### src/rtl/mem_arbiter_if.sv
// mem_arbiter_if: groups every signal of the two-cache / one-memory arbiter.
//   r0_* / r1_*   : cache-side ports (requests, address, write data in;
//                   read_ready / write_done strobes and broadcast r_rdata out)
//   M*            : single shared memory port
//   grant, grant_cnt0/1, timeout_err : status
//   dbg_state     : FSM state (0 IDLE, 1 GRANT0, 2 GRANT1, 3 TURN)
// Handshake: a cache holds read_req/write_req (and addr/wdata) at a steady
// level until it sees its own read_ready/write_done, then drops the request.
// The memory answers with MRead_ready/MWrite_done; these are forwarded only
// to the port that currently holds the grant.
// Modports: master = the arbiter, slave = the caches plus memory around it.
interface mem_arbiter_if;
  logic        r0_read_req, r1_read_req;
  logic        r0_write_req, r1_write_req;
  logic [7:0]  r0_addr, r1_addr;
  logic [7:0]  r0_wdata, r1_wdata;
  logic        r0_read_ready, r1_read_ready;
  logic        r0_write_done, r1_write_done;
  logic [31:0] r_rdata;
  logic        MRead_request, MWrite_request;
  logic [7:0]  MAddress, MWrite_data;
  logic [31:0] MRead_data;
  logic        MRead_ready, MWrite_done;
  logic [1:0]  grant;
  logic [7:0]  grant_cnt0, grant_cnt1;
  logic        timeout_err;
  logic [1:0]  dbg_state;

  modport master (
    input  r0_read_req, r1_read_req, r0_write_req, r1_write_req,
           r0_addr, r1_addr, r0_wdata, r1_wdata,
           MRead_data, MRead_ready, MWrite_done,
    output r0_read_ready, r1_read_ready, r0_write_done, r1_write_done, r_rdata,
           MRead_request, MWrite_request, MAddress, MWrite_data,
           grant, grant_cnt0, grant_cnt1, timeout_err, dbg_state
  );

  modport slave (
    output r0_read_req, r1_read_req, r0_write_req, r1_write_req,
           r0_addr, r1_addr, r0_wdata, r1_wdata,
           MRead_data, MRead_ready, MWrite_done,
    input  r0_read_ready, r1_read_ready, r0_write_done, r1_write_done, r_rdata,
           MRead_request, MWrite_request, MAddress, MWrite_data,
           grant, grant_cnt0, grant_cnt1, timeout_err, dbg_state
  );
endinterface

### src/rtl/mem_arbiter.sv
// mem_arbiter: round-robin arbiter sharing one memory port between two caches.
//   clk, rst : clock and synchronous active-high reset
//   bus      : mem_arbiter_if.master (cache ports, memory port, status)
// A grant is held for the whole transaction; after the owner releases, one
// TURN cycle keeps memory requests low before the next owner is chosen.
// A watchdog sets the sticky timeout_err when a grant waits TIMEOUT cycles
// without MRead_ready/MWrite_done.
module mem_arbiter #(
  parameter int unsigned TIMEOUT = 255
) (
  input  logic         clk,
  input  logic         rst,
  mem_arbiter_if.master bus
);

  typedef enum logic [1:0] {
    IDLE   = 2'd0,
    GRANT0 = 2'd1,
    GRANT1 = 2'd2,
    TURN   = 2'd3
  } state_t;

  localparam logic [8:0] TIMEOUT_W = 9'(TIMEOUT);

  state_t     state_q, state_d;
  logic       last_grant_q;
  logic [7:0] grant_cnt0_q, grant_cnt1_q;
  logic [7:0] wait_cnt_q;
  logic       timeout_err_q;

  logic       req0, req1;
  logic       enter0, enter1;
  logic       in_grant, mem_strobe;
  logic [8:0] wait_inc;

  assign req0       = bus.r0_read_req | bus.r0_write_req;
  assign req1       = bus.r1_read_req | bus.r1_write_req;
  assign enter0     = (state_q == IDLE) && (state_d == GRANT0);
  assign enter1     = (state_q == IDLE) && (state_d == GRANT1);
  assign in_grant   = (state_q == GRANT0) || (state_q == GRANT1);
  assign mem_strobe = bus.MRead_ready | bus.MWrite_done;
  assign wait_inc   = {1'b0, wait_cnt_q} + 9'd1;

  // Next-state logic
  always_comb begin
    state_d = state_q;
    case (state_q)
      IDLE: begin
        if (req0 && req1) state_d = last_grant_q ? GRANT0 : GRANT1;
        else if (req0)    state_d = GRANT0;
        else if (req1)    state_d = GRANT1;
      end
      GRANT0:  if (!req0) state_d = TURN;
      GRANT1:  if (!req1) state_d = TURN;
      TURN:    state_d = IDLE;
      default: state_d = IDLE;
    endcase
  end

  // Routing: everything is zero unless a port holds the grant. Read wins
  // over a simultaneous write request from the same port.
  always_comb begin
    bus.MRead_request  = 1'b0;
    bus.MWrite_request = 1'b0;
    bus.MAddress       = 8'h00;
    bus.MWrite_data    = 8'h00;
    bus.r0_read_ready  = 1'b0;
    bus.r1_read_ready  = 1'b0;
    bus.r0_write_done  = 1'b0;
    bus.r1_write_done  = 1'b0;
    bus.grant          = 2'b00;
    case (state_q)
      GRANT0: begin
        bus.MRead_request  = bus.r0_read_req;
        bus.MWrite_request = bus.r0_write_req & ~bus.r0_read_req;
        bus.MAddress       = bus.r0_addr;
        bus.MWrite_data    = bus.r0_wdata;
        bus.r0_read_ready  = bus.MRead_ready;
        bus.r0_write_done  = bus.MWrite_done;
        bus.grant          = 2'b01;
      end
      GRANT1: begin
        bus.MRead_request  = bus.r1_read_req;
        bus.MWrite_request = bus.r1_write_req & ~bus.r1_read_req;
        bus.MAddress       = bus.r1_addr;
        bus.MWrite_data    = bus.r1_wdata;
        bus.r1_read_ready  = bus.MRead_ready;
        bus.r1_write_done  = bus.MWrite_done;
        bus.grant          = 2'b10;
      end
      default: ;
    endcase
  end

  assign bus.r_rdata     = bus.MRead_data;
  assign bus.grant_cnt0  = grant_cnt0_q;
  assign bus.grant_cnt1  = grant_cnt1_q;
  assign bus.timeout_err = timeout_err_q;
  assign bus.dbg_state   = state_q;

  always_ff @(posedge clk) begin
    if (rst) begin
      state_q       <= IDLE;
      last_grant_q  <= 1'b1;
      grant_cnt0_q  <= 8'h00;
      grant_cnt1_q  <= 8'h00;
      wait_cnt_q    <= 8'h00;
      timeout_err_q <= 1'b0;
    end else begin
      state_q <= state_d;
      if (enter0) begin
        last_grant_q <= 1'b0;
        if (grant_cnt0_q != 8'hFF) grant_cnt0_q <= grant_cnt0_q + 8'd1;
      end
      if (enter1) begin
        last_grant_q <= 1'b1;
        if (grant_cnt1_q != 8'hFF) grant_cnt1_q <= grant_cnt1_q + 8'd1;
      end
      // The flag is raised on the same edge the count reaches TIMEOUT.
      if (enter0 || enter1) begin
        wait_cnt_q <= 8'h00;
      end else if (in_grant) begin
        if (mem_strobe) begin
          wait_cnt_q <= 8'h00;
        end else begin
          if (wait_cnt_q != 8'hFF) wait_cnt_q <= wait_inc[7:0];
          if (wait_inc >= TIMEOUT_W) timeout_err_q <= 1'b1;
        end
      end
    end
  end

endmodule

### src/flat_wrapper.sv
// flat-port wrapper written by rule: the top's interface ports become plain ports
module mem_arbiter_flat 
#(
  parameter int unsigned TIMEOUT = 255
)
  (clk, rst, bus_r0_read_req, bus_r1_read_req, bus_r0_write_req, bus_r1_write_req, bus_r0_addr, bus_r1_addr, bus_r0_wdata, bus_r1_wdata, bus_MRead_data, bus_MRead_ready, bus_MWrite_done, bus_r0_read_ready, bus_r1_read_ready, bus_r0_write_done, bus_r1_write_done, bus_r_rdata, bus_MRead_request, bus_MWrite_request, bus_MAddress, bus_MWrite_data, bus_grant, bus_grant_cnt0, bus_grant_cnt1, bus_timeout_err, bus_dbg_state);
  mem_arbiter_if bus_i ();
  input  logic clk;
  input  logic rst;
  input wire logic [$bits(bus_i.r0_read_req)-1:0] bus_r0_read_req;
  input wire logic [$bits(bus_i.r1_read_req)-1:0] bus_r1_read_req;
  input wire logic [$bits(bus_i.r0_write_req)-1:0] bus_r0_write_req;
  input wire logic [$bits(bus_i.r1_write_req)-1:0] bus_r1_write_req;
  input wire logic [$bits(bus_i.r0_addr)-1:0] bus_r0_addr;
  input wire logic [$bits(bus_i.r1_addr)-1:0] bus_r1_addr;
  input wire logic [$bits(bus_i.r0_wdata)-1:0] bus_r0_wdata;
  input wire logic [$bits(bus_i.r1_wdata)-1:0] bus_r1_wdata;
  input wire logic [$bits(bus_i.MRead_data)-1:0] bus_MRead_data;
  input wire logic [$bits(bus_i.MRead_ready)-1:0] bus_MRead_ready;
  input wire logic [$bits(bus_i.MWrite_done)-1:0] bus_MWrite_done;
  output wire logic [$bits(bus_i.r0_read_ready)-1:0] bus_r0_read_ready;
  output wire logic [$bits(bus_i.r1_read_ready)-1:0] bus_r1_read_ready;
  output wire logic [$bits(bus_i.r0_write_done)-1:0] bus_r0_write_done;
  output wire logic [$bits(bus_i.r1_write_done)-1:0] bus_r1_write_done;
  output wire logic [$bits(bus_i.r_rdata)-1:0] bus_r_rdata;
  output wire logic [$bits(bus_i.MRead_request)-1:0] bus_MRead_request;
  output wire logic [$bits(bus_i.MWrite_request)-1:0] bus_MWrite_request;
  output wire logic [$bits(bus_i.MAddress)-1:0] bus_MAddress;
  output wire logic [$bits(bus_i.MWrite_data)-1:0] bus_MWrite_data;
  output wire logic [$bits(bus_i.grant)-1:0] bus_grant;
  output wire logic [$bits(bus_i.grant_cnt0)-1:0] bus_grant_cnt0;
  output wire logic [$bits(bus_i.grant_cnt1)-1:0] bus_grant_cnt1;
  output wire logic [$bits(bus_i.timeout_err)-1:0] bus_timeout_err;
  output wire logic [$bits(bus_i.dbg_state)-1:0] bus_dbg_state;
  assign bus_i.r0_read_req = bus_r0_read_req;
  assign bus_i.r1_read_req = bus_r1_read_req;
  assign bus_i.r0_write_req = bus_r0_write_req;
  assign bus_i.r1_write_req = bus_r1_write_req;
  assign bus_i.r0_addr = bus_r0_addr;
  assign bus_i.r1_addr = bus_r1_addr;
  assign bus_i.r0_wdata = bus_r0_wdata;
  assign bus_i.r1_wdata = bus_r1_wdata;
  assign bus_i.MRead_data = bus_MRead_data;
  assign bus_i.MRead_ready = bus_MRead_ready;
  assign bus_i.MWrite_done = bus_MWrite_done;
  assign bus_r0_read_ready = bus_i.r0_read_ready;
  assign bus_r1_read_ready = bus_i.r1_read_ready;
  assign bus_r0_write_done = bus_i.r0_write_done;
  assign bus_r1_write_done = bus_i.r1_write_done;
  assign bus_r_rdata = bus_i.r_rdata;
  assign bus_MRead_request = bus_i.MRead_request;
  assign bus_MWrite_request = bus_i.MWrite_request;
  assign bus_MAddress = bus_i.MAddress;
  assign bus_MWrite_data = bus_i.MWrite_data;
  assign bus_grant = bus_i.grant;
  assign bus_grant_cnt0 = bus_i.grant_cnt0;
  assign bus_grant_cnt1 = bus_i.grant_cnt1;
  assign bus_timeout_err = bus_i.timeout_err;
  assign bus_dbg_state = bus_i.dbg_state;
  mem_arbiter #(.TIMEOUT(TIMEOUT)) u_core (.clk(clk), .rst(rst), .bus(bus_i));
endmodule
### config.mk
export PLATFORM = asap7
export DESIGN_NAME = mem_arbiter_flat
export DESIGN_NICKNAME = d
export VERILOG_FILES = /design/src/rtl/mem_arbiter_if.sv /design/src/rtl/mem_arbiter.sv /design/src/flat_wrapper.sv
export SDC_FILE = /design/constraint.sdc
export NUM_CORES = 1
export LEC_CHECK = 0
export BUFFER_PORTS_ARGS = -buffer_cell BUFx3_ASAP7_75t_R
export CAP_MARGIN = 20
export CELL_PAD_IN_SITES_DETAIL_PLACEMENT = 1
export CELL_PAD_IN_SITES_GLOBAL_PLACEMENT = 1
export CORE_UTILIZATION = 28
export CORNER = TC
export DETAILED_ROUTE_END_ITERATION = 10
export PLACE_DENSITY_LB_ADDON = 0.1
export SLEW_MARGIN = 25
export SYNTH_ARGS = -nofsm -noshare
export SYNTH_HDL_FRONTEND = slang
export SYNTH_SLANG_ARGS = --single-unit
export TNS_END_PERCENT = 50
### constraint.sdc
# times in ps, capacitances in fF
create_clock -name clk -period 220 [get_ports clk]
set_input_delay 33 -clock clk [delete_from_list [all_inputs] [get_ports clk]]
set_output_delay 33 -clock clk [all_outputs]
set_load 2 [all_outputs]
# Yosys cells after proc, flatten, opt, wreduce, memory -nomap -nowiden

Cells that the tools add are included.

Bits in registers: 28
Bits of input ports: 72
Output and inout port bits: 75
Word-level logic and storage cells: 58

$add $sub $neg: 3
$lt $le $gt $ge: 1
Equality and inequality tests: 8
Muxes and demuxes: 18
Bitwise gates (word level): 9
Reductions and logical operators: 13

Operators by type and width:

| operator            | count |
|---|---|
| $pmux 8 s2          | 2 |
| $ne 8x8->1 const B  | 3 |
| $add 8x1->8 const B | 2 |
| $mux 8              | 2 |
| $mux 2              | 6 |
| $add 8x1->9 const B | 1 |
| $ge 9x8->1 const B  | 1 |
| $pmux 2 s4          | 1 |
| $eq 2x2->1 const B  | 3 |
| $reduce_and 2->1    | 3 |
| $eq 2x1->1 const B  | 2 |
| $mux 1              | 4 |
| $not 1->1           | 4 |
| $pmux 1 s2          | 2 |
| $pmux 2 s2          | 1 |
| $reduce_and 4->1    | 1 |
| $reduce_or 2->1     | 2 |
| $logic_and 1x1->1   | 3 |
| $or 1x1->1          | 3 |
| $and 1x1->1         | 2 |
| $logic_not 2->1     | 1 |
| $logic_or 1x1->1    | 2 |
| $reduce_bool 2->1   | 1 |

# Depth between registers and ports, before layout

Gate-level depths: netlist of the first run.

Word-level depth: 10
Gate-level depth with buffers: 6
Mapped depth without buffers: 4

# Worst setup path before layout of the first run

Ideal clock, no wire load.

Path kind: reg2reg
Start point: register u_core.state_q[1], in the netlist u_core.bus.dbg_state[1]
End point: register u_core.grant_cnt0_q[1], in the netlist u_core.bus.grant_cnt0[1]
Setup time: 20.2 ps
Data arrival time: 215.9 ps
Data required time: 199.8 ps
Path slack: -16.0 ps
Stages on the path, launching flop included: 7
Path buffers: 2
Period minus slack after synthesis: 236.0 ps
Path through: DFFHQNx1 > BUFx6f > OA211x2 > OA211x2 > BUFx6f > NAND2x1 > AND3x2

Word-level cells in the longest chain between the ends: 7
Elaborated cells on any way between the ends: 13
Those cells by class: eq/ne: 4; mux: 6; reduce/logical: 3

RTL lines:

| element                      | line               | source |
|---|---|---|
| from (decl)                  | mem_arbiter.sv:25  | `state_t state_q, state_d;` |
| from (signal assigned)       | mem_arbiter.sv:110 | `state_q <= state_d;` |
| $mux 2                       | mem_arbiter.sv:51  | `else if (req1) state_d = GRANT1;` |
| $mux 2                       | mem_arbiter.sv:50  | `else if (req0) state_d = GRANT0;` |
| $mux 2                       | mem_arbiter.sv:49  | `if (req0 && req1) state_d = last_grant_q ? GRANT0 : GRANT1;` |
| $pmux 2 s4                   | mem_arbiter.sv:47  | `case (state_q)` |
| $eq 2x1->1                   | mem_arbiter.sv:38  | `assign enter0 = (state_q == IDLE) && (state_d == GRANT0);` |
| $logic_and 1x1->1 *          | mem_arbiter.sv:38  |  |
| $reduce_and 2->1 (no line) * | --                 |  |
| to (signal assigned)         | mem_arbiter.sv:113 | `if (grant_cnt0_q != 8'hFF) grant_cnt0_q <= grant_cnt0_q + 8'd1;` |
| to (decl)                    | mem_arbiter.sv:27  | `logic [7:0] grant_cnt0_q, grant_cnt1_q;` |

Mark *: on every way between the ends. The rest lies on a longest branch, timed or not.
A chain may end at the register's enable or synchronous reset.

# Worst setup path after layout of the first run

Start point: register u_core.state_q[0], in the netlist u_core.bus.dbg_state[0]
End point: output bus_MWrite_request

Word-level cells in the longest chain between the ends: 2
Elaborated cells on any way between the ends: 3
Those cells by class: eq/ne: 2; mux: 1

RTL lines:

| element                                         | line               | source |
|---|---|---|
| $eq 2x2->1 / $eq 2x1->1 (equally long branches) | mem_arbiter.sv:72  | `case (state_q)` |
| $pmux 1 s2 *                                    | mem_arbiter.sv:72  |  |
| to (decl)                                       | flat_wrapper.sv:27 | `output wire logic [$bits(bus_i.MWrite_request)-1:0] bus_MWrite_request;` |

Marked as above.

==> flow_metrics.env, run 1 <==
export IMPL_grt_overflow=0
export IMPL_pwr_share_clk=0.121
export IMPL_worst_path_dominant_cell_family="flip-flops"
export IMPL_pwr_share_seq=0.298
export IMPL_yosysWarnings=1
export IMPL_crit_arrival_ps=251
export IMPL_combPwrFrac=0.581
export IMPL_rows=36
export IMPL_slew_violations=0
export IMPL_synth_cells=241
export IMPL_yosysSeqAreaShare=0.293
export IMPL_die_width_um=12.0
export IMPL_synth_compound_area_frac=0.256
export IMPL_synth_common_cells="BUFx2 (36), INVx1 (29), DFFHQNx1 (28), AO22x1 (17), AND3x1 (16)"
export IMPL_ys_async_sr_fraction=0
export IMPL_cts_root_buf="BUFx2"
export IMPL_postLayoutSetupSlackWorst_ps=-63.7
export IMPL_io_pins=147
export IMPL_hold_class="in2reg"
export IMPL_criticalPathCategory="reg2out"
export IMPL_synth_area_leaders="DFFHQNx1 (29%), BUFx2 (9.4%), AO22x1 (8.0%)"
export IMPL_rsz0062_at_grt="yes"
export IMPL_synth_seq_cells=28
export IMPL_ctsHoldBuffers=0
export IMPL_cp_start_kind="register"
export IMPL_stdcell_area_sq_um=41.8
export IMPL_crit_chain="BUFx6f > BUFx4f > AND2x4 > AO33x2 > BUFx6f"
export IMPL_synth_xor_area_frac=0.0178
export IMPL_cts_clk_slew_worst_paths_ps=49
export IMPL_r2r_start="u_core.bus.dbg_state[0]"
export IMPL_gp_congestion=0.548
export IMPL_dp_cells=405
export IMPL_cts_buffers=3
export IMPL_drv_cap=0
export IMPL_hpwl_um=640
export IMPL_ff2ff_setup_slack_ps=-31
export IMPL_cts_tree="built"
export IMPL_chipHeight_um=12.0
export IMPL_clkLatencyLatePin_ps=53
export IMPL_syn_area_sq_um=27.9
export IMPL_switching_share=0.339
export IMPL_synthAdderAreaFrac=0
export IMPL_cpPeakStageDelay_ps=66
export IMPL_finClkSkew_ps=4.68
export IMPL_grt_pass1_vias=2497
export IMPL_ys_types=31
export IMPL_internal_power_uw=377
export IMPL_drt_total_wl_um=840
export IMPL_clk_path_buf_depth=2
export IMPL_grt_max_degree=16
export IMPL_rr_endpoint="u_core.bus.grant_cnt0[1]"
export IMPL_required_ps=187
export IMPL_syn_nets=313
export IMPL_fin_crit_ps=284
export IMPL_track_usage=0.0684
export IMPL_first_pass_iters=2
export IMPL_dpl_instance_area_sq_um=38.6
export IMPL_switchingPower_uw=193
export IMPL_htreeDepth=1
export IMPL_synth_most_common_cell="BUFx2"
export IMPL_critPathCaptureType="output port"
export IMPL_slowest_stage="DFFHQNx1"
export IMPL_synth_largest_area_cell="DFFHQNx1"
export IMPL_drt_iter0_drc=18
export IMPL_port_buffers=82
export IMPL_nNetsFinal=420
export IMPL_powerDensity_nw_per_um2=13600
export IMPL_cp_num_cells=5
export IMPL_violations="negative setup slack"
export IMPL_n_antenna_cell=0
export IMPL_synth_comb_area_leader="simple AND/OR/NAND/NOR gates"
export IMPL_max_freq_mhz=3520
export IMPL_drive_gt1_frac=0.565
export IMPL_ys_flop_type="DFFHQNx1"
export IMPL_finalNonFillerCells=419
export IMPL_total_power_uw=570
export IMPL_clkSinkCount=28
export IMPL_r2r_cells=5
export IMPL_netlist_area_leader_share=0.293
export IMPL_postRouteAntennaNets=0
export IMPL_synthSimpleGateAreaFrac=0.276
export IMPL_grt_pass1_wl_um=1290
export IMPL_cp_max_fo=5
export IMPL_wl_per_cell_um=2.00
export IMPL_die_area_sq_um=144
export IMPL_finalSetupViolCount=44
export IMPL_worstMarginPinSlew_ps=104
export IMPL_hold_viol=0
export IMPL_crit_buf_inv=3
export IMPL_fin_crit_sh=1.29
export IMPL_critical_path_startpoint="u_core.bus.dbg_state[0]"
export IMPL_remaining_drc_errors=0
export IMPL_crit_end="bus_MWrite_request"
export IMPL_outcome="complete, but fails checks"
export IMPL_p_leak_uw=0.0469
export IMPL_area_growth_pct=50.0
export IMPL_syn_avg_cell_area_sq_um=0.116
export IMPL_max_slew_margin=0.676
export IMPL_routed_via_density=6.19
export IMPL_floorplan_initialDensity=0.289
export IMPL_vias=2594
export IMPL_core_area_sq_um=96.6
export IMPL_cpMostUsedCell="BUFx6f"
export IMPL_ir_worst_vdd_mv=3.20
[power by group through the flow]
stage / clock (uW) / sequential [uW] / combinational (uW)
6_report: 68.8 / 170 / 331
5_1_grt: 75.5 / 171 / 346
4_1_cts: 71.1 / 170 / 305
3_5_place_dp: 0 / 178 / 264
3_3_place_gp: 0 / 178 / 263
2_1_floorplan: 0 / 182 / 157
[cell families (layout without fill, tap and decap cells)]
family                 Yosys count  after routing
AO/OA/AOI/OAI                   60             60
XOR/XNOR                         3              3
AND/OR/NAND/NOR                 81             83
buffers and inverters           69            173
flip-flops                      28             28
[routing by layer]
layer	global-route usage	vias to the layer above	routed length (um)
M2	0.159	1361	346
M5	0.0157	6	23
M1	-	1033	-
M3	0.131	133	389
M4	0.0255	61	81
M6	0.00130	0	0
M7	0	-	0
[cell type report]
cell class	instances	area, sq um
fillers	662	54.7
multi-input cells	146	16.1
repair buffers	139	13.7
flip-flops and latches	28	8.16
well taps	72	2.10
inverters	30	1.44
clock buffers	4	0.335
[layout by cell type (no fill, tap or decap), types with 2 or more instances in the layout]
| master | n |
|---|---|
| AND2x2 | 5 |
| AND2x4 | 3 |
| AND3x1 | 16 |
| AND4x1 | 2 |
| AND5x1 | 3 |
| AO21x1 | 11 |
| AO21x2 | 2 |
| AO22x2 | 16 |
| AOI211x1 | 4 |
| AOI21x1 | 7 |
| BUFx2 | 3 |
| BUFx3 | 111 |
| BUFx4f | 4 |
| BUFx6f | 25 |
| DFFHQNx1 | 28 |
| INVx1 | 26 |
| INVx4 | 2 |
| NAND2x1 | 3 |
| NOR2x1 | 13 |
| NOR3x1 | 2 |
| OA211x2 | 5 |
| OA21x2 | 6 |
| OAI21x1 | 6 |
| OR2x2 | 6 |
| OR3x1 | 10 |
| OR4x1 | 14 |
| OR5x1 | 2 |
[worst min-delay path, delay by kind of cell]
family | cells | cell delay, ps
compound gates | 1 | 12
buf+inv | 2 | 41
[state kept, by name, summed over array words and instances, names as in the netlist]
| signal | flops |
|---|---|
| u_core.bus.grant_cnt0 | 8 |
| u_core.bus.timeout_err | 1 |
| u_core.bus.grant_cnt1 | 8 |
| u_core.bus.dbg_state | 2 |
| u_core.last_grant_q | 1 |
| u_core.wait_cnt_q | 8 |
[stage by stage]
stage | worst slack, ps | setup TNS [ps] | utilization | hold slack, ps
6_report | -63.7 | -1609 | 0.433 | 12.3
5_1_grt | -71.7 | -1935 | 0.433 | 11.9
4_1_cts | -61.9 | -1563 | 0.421 | 11.4
3_5_place_dp | -17.6 | -248 | 0.400 | 57.4
3_3_place_gp | -12.8 | -193 | 0.400 | 57.3
2_1_floorplan | -16.0 | -63.9 | - | 52.0
[what timing repair did]
item                       4_1_cts  5_1_grt
setup buffers                    5        4
cloned                           3        0
setup endpoints to repair       40       53
pin swaps                       13       21
resized for setup               30       28
[how the worst min path moves through the flow]
stage	startpoint	cells after the start	slack, ps	end
CTS	rst	3	11	u_core.bus.grant_cnt1[7]
floorplan	u_core.bus.timeout_err	1	52	u_core.bus.timeout_err
finish	rst	3	12	u_core.bus.grant_cnt0[7]
detailed placement	u_core.bus.timeout_err	1	57	u_core.bus.timeout_err
global placement	u_core.bus.timeout_err	1	57	u_core.bus.timeout_err
global route	rst	3	12	u_core.bus.grant_cnt1[7]
Note: power is estimated with default switching activity, not from simulation.
==> run 2, diff against run 1 <==
PLACE_DENSITY = 0.88   (was default)
PLACE_DENSITY_LB_ADDON = default   (was 0.1)
RECOVER_POWER = 25   (was default)
==> run 2 against run 1 <==
  * The flow still finishes with violations (negative setup slack)
  * Via count is 2.6% higher
  * Register-to-register slack worse by 20 ps
  * Hold slack worse by 5.6 ps
  * Cell area is 0.63% lower
  * Final cell count is 0.48% lower
  * Flip-flop and latch count stayed put
  * Combinational power is 2% higher
  * Non-clock buffer count is 1 lower
  * Sequential power hardly changed
  * Fmax is 1.4% higher
  * Clock-buffer cell count is 1 lower
  * Setup slack better by 4.0 ps
  * Critical endpoint is now bus_MWrite_data[1]
==> flow_metrics.env, run 2 (synthesized netlist as in run 1, its figures left out) <==
export IMPL_htreeDepth=1
export IMPL_cts_clk_slew_worst_paths_ps=46
export IMPL_violations="negative setup slack"
export IMPL_fin_crit_ps=280
export IMPL_worstMarginPinSlew_ps=83.7
export IMPL_max_freq_mhz=3580
export IMPL_layout_common_cells="BUFx3 (112), DFFHQNx1 (28), INVx1 (27)"
export IMPL_routed_via_density=6.38
export IMPL_critPathCaptureType="output port"
export IMPL_drt_total_wl_um=872
export IMPL_io_pins=147
export IMPL_combPwrFrac=0.598
export IMPL_fin_util=0.430
export IMPL_internal_power_uw=372
export IMPL_die_area_sq_um=144
export IMPL_cp_max_fo=8
export IMPL_finClkSkew_ps=5.60
export IMPL_postLayoutSetupSlackWorst_ps=-59.7
export IMPL_hpwl_um=626
export IMPL_dpl_instance_area_sq_um=37.8
export IMPL_ff2ff_setup_slack_ps=-51
export IMPL_regArea_sq_um=8.16
export IMPL_track_usage=0.0697
export IMPL_finalSetupViolCount=51
export IMPL_critical_path_startpoint="u_core.bus.dbg_state[0]"
export IMPL_crit_end="bus_MWrite_data[1]"
export IMPL_clk_path_buf_depth=2
export IMPL_rows=36
export IMPL_cts_tree="built"
export IMPL_drv_cap=0
export IMPL_wl_per_cell_um=2.09
export IMPL_cts_root_buf="BUFx2"
export IMPL_grt_max_degree=15
export IMPL_chipHeight_um=12.0
export IMPL_hold_class="in2reg"
export IMPL_r2r_start="u_core.bus.dbg_state[0]"
export IMPL_switching_share=0.344
export IMPL_total_power_uw=567
export IMPL_stdcell_area_sq_um=41.6
export IMPL_pwr_share_clk=0.101
export IMPL_ir_worst_vdd_mv=4.34
export IMPL_vias=2662
export IMPL_first_pass_iters=4
export IMPL_crit_arrival_ps=247
export IMPL_rsz0062_at_grt="yes"
export IMPL_criticalPathCategory="reg2out"
export IMPL_die_width_um=12.0
export IMPL_cp_start_kind="register"
export IMPL_grt_pass1_wl_um=1340
export IMPL_gp_congestion=0.581
export IMPL_hold_viol=0
export IMPL_clkLatencyLatePin_ps=52
export IMPL_rr_endpoint="u_core.wait_cnt_q[2]"
export IMPL_fin_hold_ws_ps=6.68
export IMPL_required_ps=187
export IMPL_nNetsFinal=419
export IMPL_p_leak_uw=0.0459
export IMPL_drive_gt1_frac=0.562
export IMPL_powerDensity_nw_per_um2=13600
export IMPL_n_antenna_cell=0
export IMPL_r2r_cells=8
export IMPL_max_slew_margin=0.739
export IMPL_area_growth_pct=49.0
export IMPL_core_area_sq_um=96.6
export IMPL_multi_input_area_sq_um=16.2
export IMPL_port_buffers=82
export IMPL_clkSinkCount=28
export IMPL_drt_iter0_drc=61
export IMPL_layout_commonest_cell="BUFx3"
export IMPL_floorplan_initialDensity=0.289
export IMPL_remaining_drc_errors=0
export IMPL_grt_overflow=0
export IMPL_switchingPower_uw=195
export IMPL_postRouteAntennaNets=0
export IMPL_slew_violations=0
export IMPL_grt_pass1_vias=2641
export IMPL_outcome="complete, but fails checks"
export IMPL_fillCellCount=635
export IMPL_cts_buffers=3
export IMPL_fin_crit_sh=1.27
export IMPL_pwr_share_seq=0.301
[run 2: cell count changes in the layout (fill, tap and decap cells not counted), sizes merged]
| cell | before | now |
|---|---|---|
| BUF | 143 | 141 |
[run 2: stage by stage]
stage	std cells	TNS [ps]	setup WS, ps
3_5_place_dp	396	-340	-17.3
3_3_place_gp	396	-202	-12.7
5_1_grt	417	-2286	-66.5
2_1_floorplan	241	-63.9	-16.0
6_report	417	-2012	-59.7
4_1_cts	412	-1573	-54.5
[run 2: how the worst min path moves through the flow]
| stage | from | to | slack [ps] | depth (start not counted) |
|---|---|---|---|---|
| after floorplan | u_core.bus.timeout_err | u_core.bus.timeout_err | 52 | 1 |
| after global placement | u_core.bus.timeout_err | u_core.bus.timeout_err | 53 | 1 |
| after detailed placement | u_core.bus.timeout_err | u_core.bus.timeout_err | 54 | 1 |
| after CTS | rst | u_core.bus.grant_cnt1[7] | 6 | 3 |
| after global routing | rst | u_core.bus.grant_cnt1[7] | 6 | 3 |
| final | rst | u_core.bus.grant_cnt1[7] | 7 | 3 |
[run 2: area by class of cell]
| class | count | area share |
|---|---|---|
| clock buffer | 3 | 0.00526 |
| inverter | 30 | 0.0333 |
| multi-input combinational | 146 | 0.391 |
| sequential | 28 | 0.196 |
| tap | 72 | 0.0505 |
| timing repair buffer | 138 | 0.324 |
[run 2: timing repair]
action / in CTS / in global routing
resized for setup: 45 / 11
hold buffers: 1 / 0
pin swaps: 17 / 15
setup endpoints to repair: 38 / 51
endpoints found under the hold margin: 2 / 0
setup buffers: 8 / 6
gates cloned: 4 / 0
[run 2: metal layers]
layer / vias up / GRT usage / routed length, um
M5: 10 / 0.0222 / 33
M2: 1406 / 0.151 / 344
M7: - / 0 / 0
M1: 1031 / - / -
M6: 0 / 0.00260 / 0
M4: 65 / 0.0193 / 77
M3: 150 / 0.143 / 416
[run 2: critical path, stage by stage (launching register included)]
cell,delay (ps)
DFFHQNx1,66
BUFx3,25
INVx3,9
NAND2x2,13
INVx3,13
BUFx6f,22
AO22x2,29
BUFx6f,18
[run 2: power by group through the flow]
stage / combinational, uW / sequential (uW) / clock (uW)
final: 339 / 170 / 57.5
after global routing: 351 / 171 / 61.6
after CTS: 311 / 170 / 58.1
after detailed placement: 249 / 179 / 0
after global placement: 245 / 179 / 0
after floorplan: 157 / 182 / 0
==> run 3, diff against run 2 <==
CORE_MARGIN = 1.2   (was default)
CORE_UTILIZATION = 30   (was 28)
PLACE_DENSITY = 0.9   (was 0.88)
clock period = 320 ps   (was 220 ps; I/O delays follow)
==> run 3 against run 2 <==
  * Non-clock buffer count is 54 lower
  * Clock-buffer cell count up 1
  * Routed wire length is 18% lower
  * Sequential share of layout area rose by 4.0 points
  * Critical path type unchanged
  * Critical endpoint is now bus_MWrite_request
  * The flow now finishes without violations
  * Clock power is 18% lower
  * Largest power group unchanged
  * Die area rose by 1.0%
  * Sequential power fell by 28%
  * Clock skew down 0.70 ps
==> flow_metrics.env, run 3 (synthesized netlist as in run 1, its figures left out) <==
export IMPL_finClkSkew_ps=4.90
export IMPL_slowest_stage="DFFHQNx1"
export IMPL_cts_clk_slew_worst_paths_ps=48
export IMPL_regArea_sq_um=8.18
export IMPL_cts_tree="built"
export IMPL_area_growth_pct=24.2
export IMPL_remaining_drc_errors=0
export IMPL_r2r_start="u_core.bus.dbg_state[1]"
export IMPL_crit_chain="INVx2 > NAND2x1 > INVx2 > AO33x2 > BUFx3"
export IMPL_max_slew_margin=0.686
export IMPL_worst_path_dominant_cell_family="flip-flops"
export IMPL_crit_buf_inv=3
export IMPL_drt_iter0_drc=13
export IMPL_p_leak_uw=0.0321
export IMPL_required_ps=272
export IMPL_fillCellCount=564
export IMPL_outcome="completed"
export IMPL_hold_class="in2reg"
export IMPL_ir_worst_vdd_mv=1.84
export IMPL_rsz0062_at_grt="no"
export IMPL_grt_pass1_vias=2399
export IMPL_fin_crit_ps=305
export IMPL_powerDensity_nw_per_um2=9030
export IMPL_layout_common_cells="BUFx3 (84), INVx1 (28), DFFHQNx1 (27)"
export IMPL_floorplan_initialDensity=0.309
export IMPL_r2r_cells=5
export IMPL_rows=35
export IMPL_n_antenna_cell=0
export IMPL_core_area_sq_um=90.3
export IMPL_finalNonFillerCells=360
export IMPL_clk_path_buf_depth=2
export IMPL_die_area_sq_um=145
export IMPL_first_pass_iters=3
export IMPL_cp_start_kind="register"
export IMPL_cpMostUsedCell="INVx2"
export IMPL_cp_max_fo=19
export IMPL_clkLatencyLatePin_ps=53
export IMPL_drv_cap=0
export IMPL_cts_buffers=3
export IMPL_grt_pass1_wl_um=1140
export IMPL_criticalPathCategory="reg2out"
export IMPL_htreeDepth=1
export IMPL_cp_num_cells=5
export IMPL_routed_via_density=6.64
export IMPL_grt_max_degree=20
export IMPL_rr_endpoint="u_core.bus.grant_cnt0[1]"
export IMPL_track_usage=0.0582
export IMPL_wl_per_cell_um=1.98
export IMPL_postRouteAntennaNets=0
export IMPL_crit_end="bus_MWrite_request"
export IMPL_drive_gt1_frac=0.414
export IMPL_worstMarginPinSlew_ps=100
export IMPL_cts_root_buf="BUFx2"
export IMPL_chipHeight_um=12.0
export IMPL_multi_input_area_sq_um=15.4
export IMPL_grt_overflow=0
export IMPL_hold_viol=0
export IMPL_drt_total_wl_um=714
export IMPL_critPathCaptureType="output port"
export IMPL_max_freq_mhz=3280
export IMPL_ctsHoldBuffers=0
export IMPL_cpPeakStageDelay_ps=66
export IMPL_clkSinkCount=28
export IMPL_finalSetupViolCount=0
export IMPL_fin_tns_setup_ps=0
export IMPL_slew_violations=0
export IMPL_layout_commonest_cell="BUFx3"
export IMPL_gp_congestion=0.608
export IMPL_dp_cells=355
export IMPL_ff2ff_setup_slack_ps=58
export IMPL_critical_path_startpoint="u_core.bus.dbg_state[0]"
export IMPL_io_pins=147
export IMPL_vias=2389
export IMPL_fin_crit_sh=0.953
export IMPL_die_width_um=12.0
export IMPL_port_buffers=82
export IMPL_hpwl_um=583
export IMPL_crit_arrival_ps=257
export IMPL_nNetsFinal=363
==> run 3: cell count changes in the layout (fill, tap and decap cells not counted), moves of 2 or more <==
cell | before | now
AND2x4 | 4 | 1
AO22x1 | 1 | 17
AO22x2 | 16 | 0
BUFx3 | 112 | 84
BUFx6f | 23 | 0
INVx3 | 2 | 0
NAND2x1 | 2 | 4
NAND2x2 | 2 | 0
==> run 3: report_power, final <==
group          internal, uW  switching [uW]  total, uW  leakage [uW]
sequential              113            8.80        122       0.00621
clock                  15.5            31.5       46.9      0.000341
combinational          72.3            71.6        144        0.0255
==> run 3: per-stage QoR <==
| step | cell area (sq um) | util | setup slack [ps] | power [uW] | hold slack, ps |
|---|---|---|---|---|---|
| 6_report | 34.6 | 0.384 | 15.2 | 313 | 10.9 |
| 5_1_grt | 34.6 | 0.384 | 5.31 | 323 | 12.0 |
| 4_1_cts | 34.6 | 0.383 | 4.68 | 314 | 11.9 |
| 3_5_place_dp | 34.1 | 0.378 | 40.8 | 269 | 54.6 |
| 3_3_place_gp | 34.1 | 0.378 | 47.2 | 268 | 53.5 |
| 2_1_floorplan | 27.9 | - | 76.0 | 231 | 52.0 |
==> run 3: layout make-up <==
class,instances,share of cell area
Multi-Input combinational cell,144,0.444
Sequential cell,28,0.236
Timing Repair Buffer,84,0.212
Tap cell,70,0.0589
Inverter,30,0.0387
Clock buffer,4,0.00968
==> run 3: worst register-to-register path, stage delays in order, from the launching register on <==
cell      delay, ps
DFFHQNx2         76
BUFx3            30
OA211x2          45
OA211x2          53
NAND2x1          21
AND3x2           30
==> run 3: metal layers <==
metal	vias up	wire (um)	global-route usage
M7	-	0	0
M6	4	6	0.00639
M5	14	69	0.0276
M4	112	69	0.0260
M3	140	332	0.116
M2	1202	236	0.111
M1	917	-	-
==> run 3: worst min path at each step <==
stage,startpoint,end,slack [ps],cells past startpoint
2_1_floorplan,u_core.bus.timeout_err,u_core.bus.timeout_err,52,1
3_3_place_gp,u_core.bus.timeout_err,u_core.bus.timeout_err,54,1
3_5_place_dp,u_core.bus.timeout_err,u_core.bus.timeout_err,55,1
4_1_cts,rst,u_core.bus.grant_cnt0[7],12,2
5_1_grt,rst,u_core.bus.grant_cnt1[7],12,2
6_report,rst,u_core.bus.grant_cnt1[7],11,2
==> run 3: timing repair <==
action | in CTS | in global routing
gates cloned | 0 | 0
resized for setup | 2 | 1
setup buffers | 1 | 0
setup endpoints to repair | 18 | 1
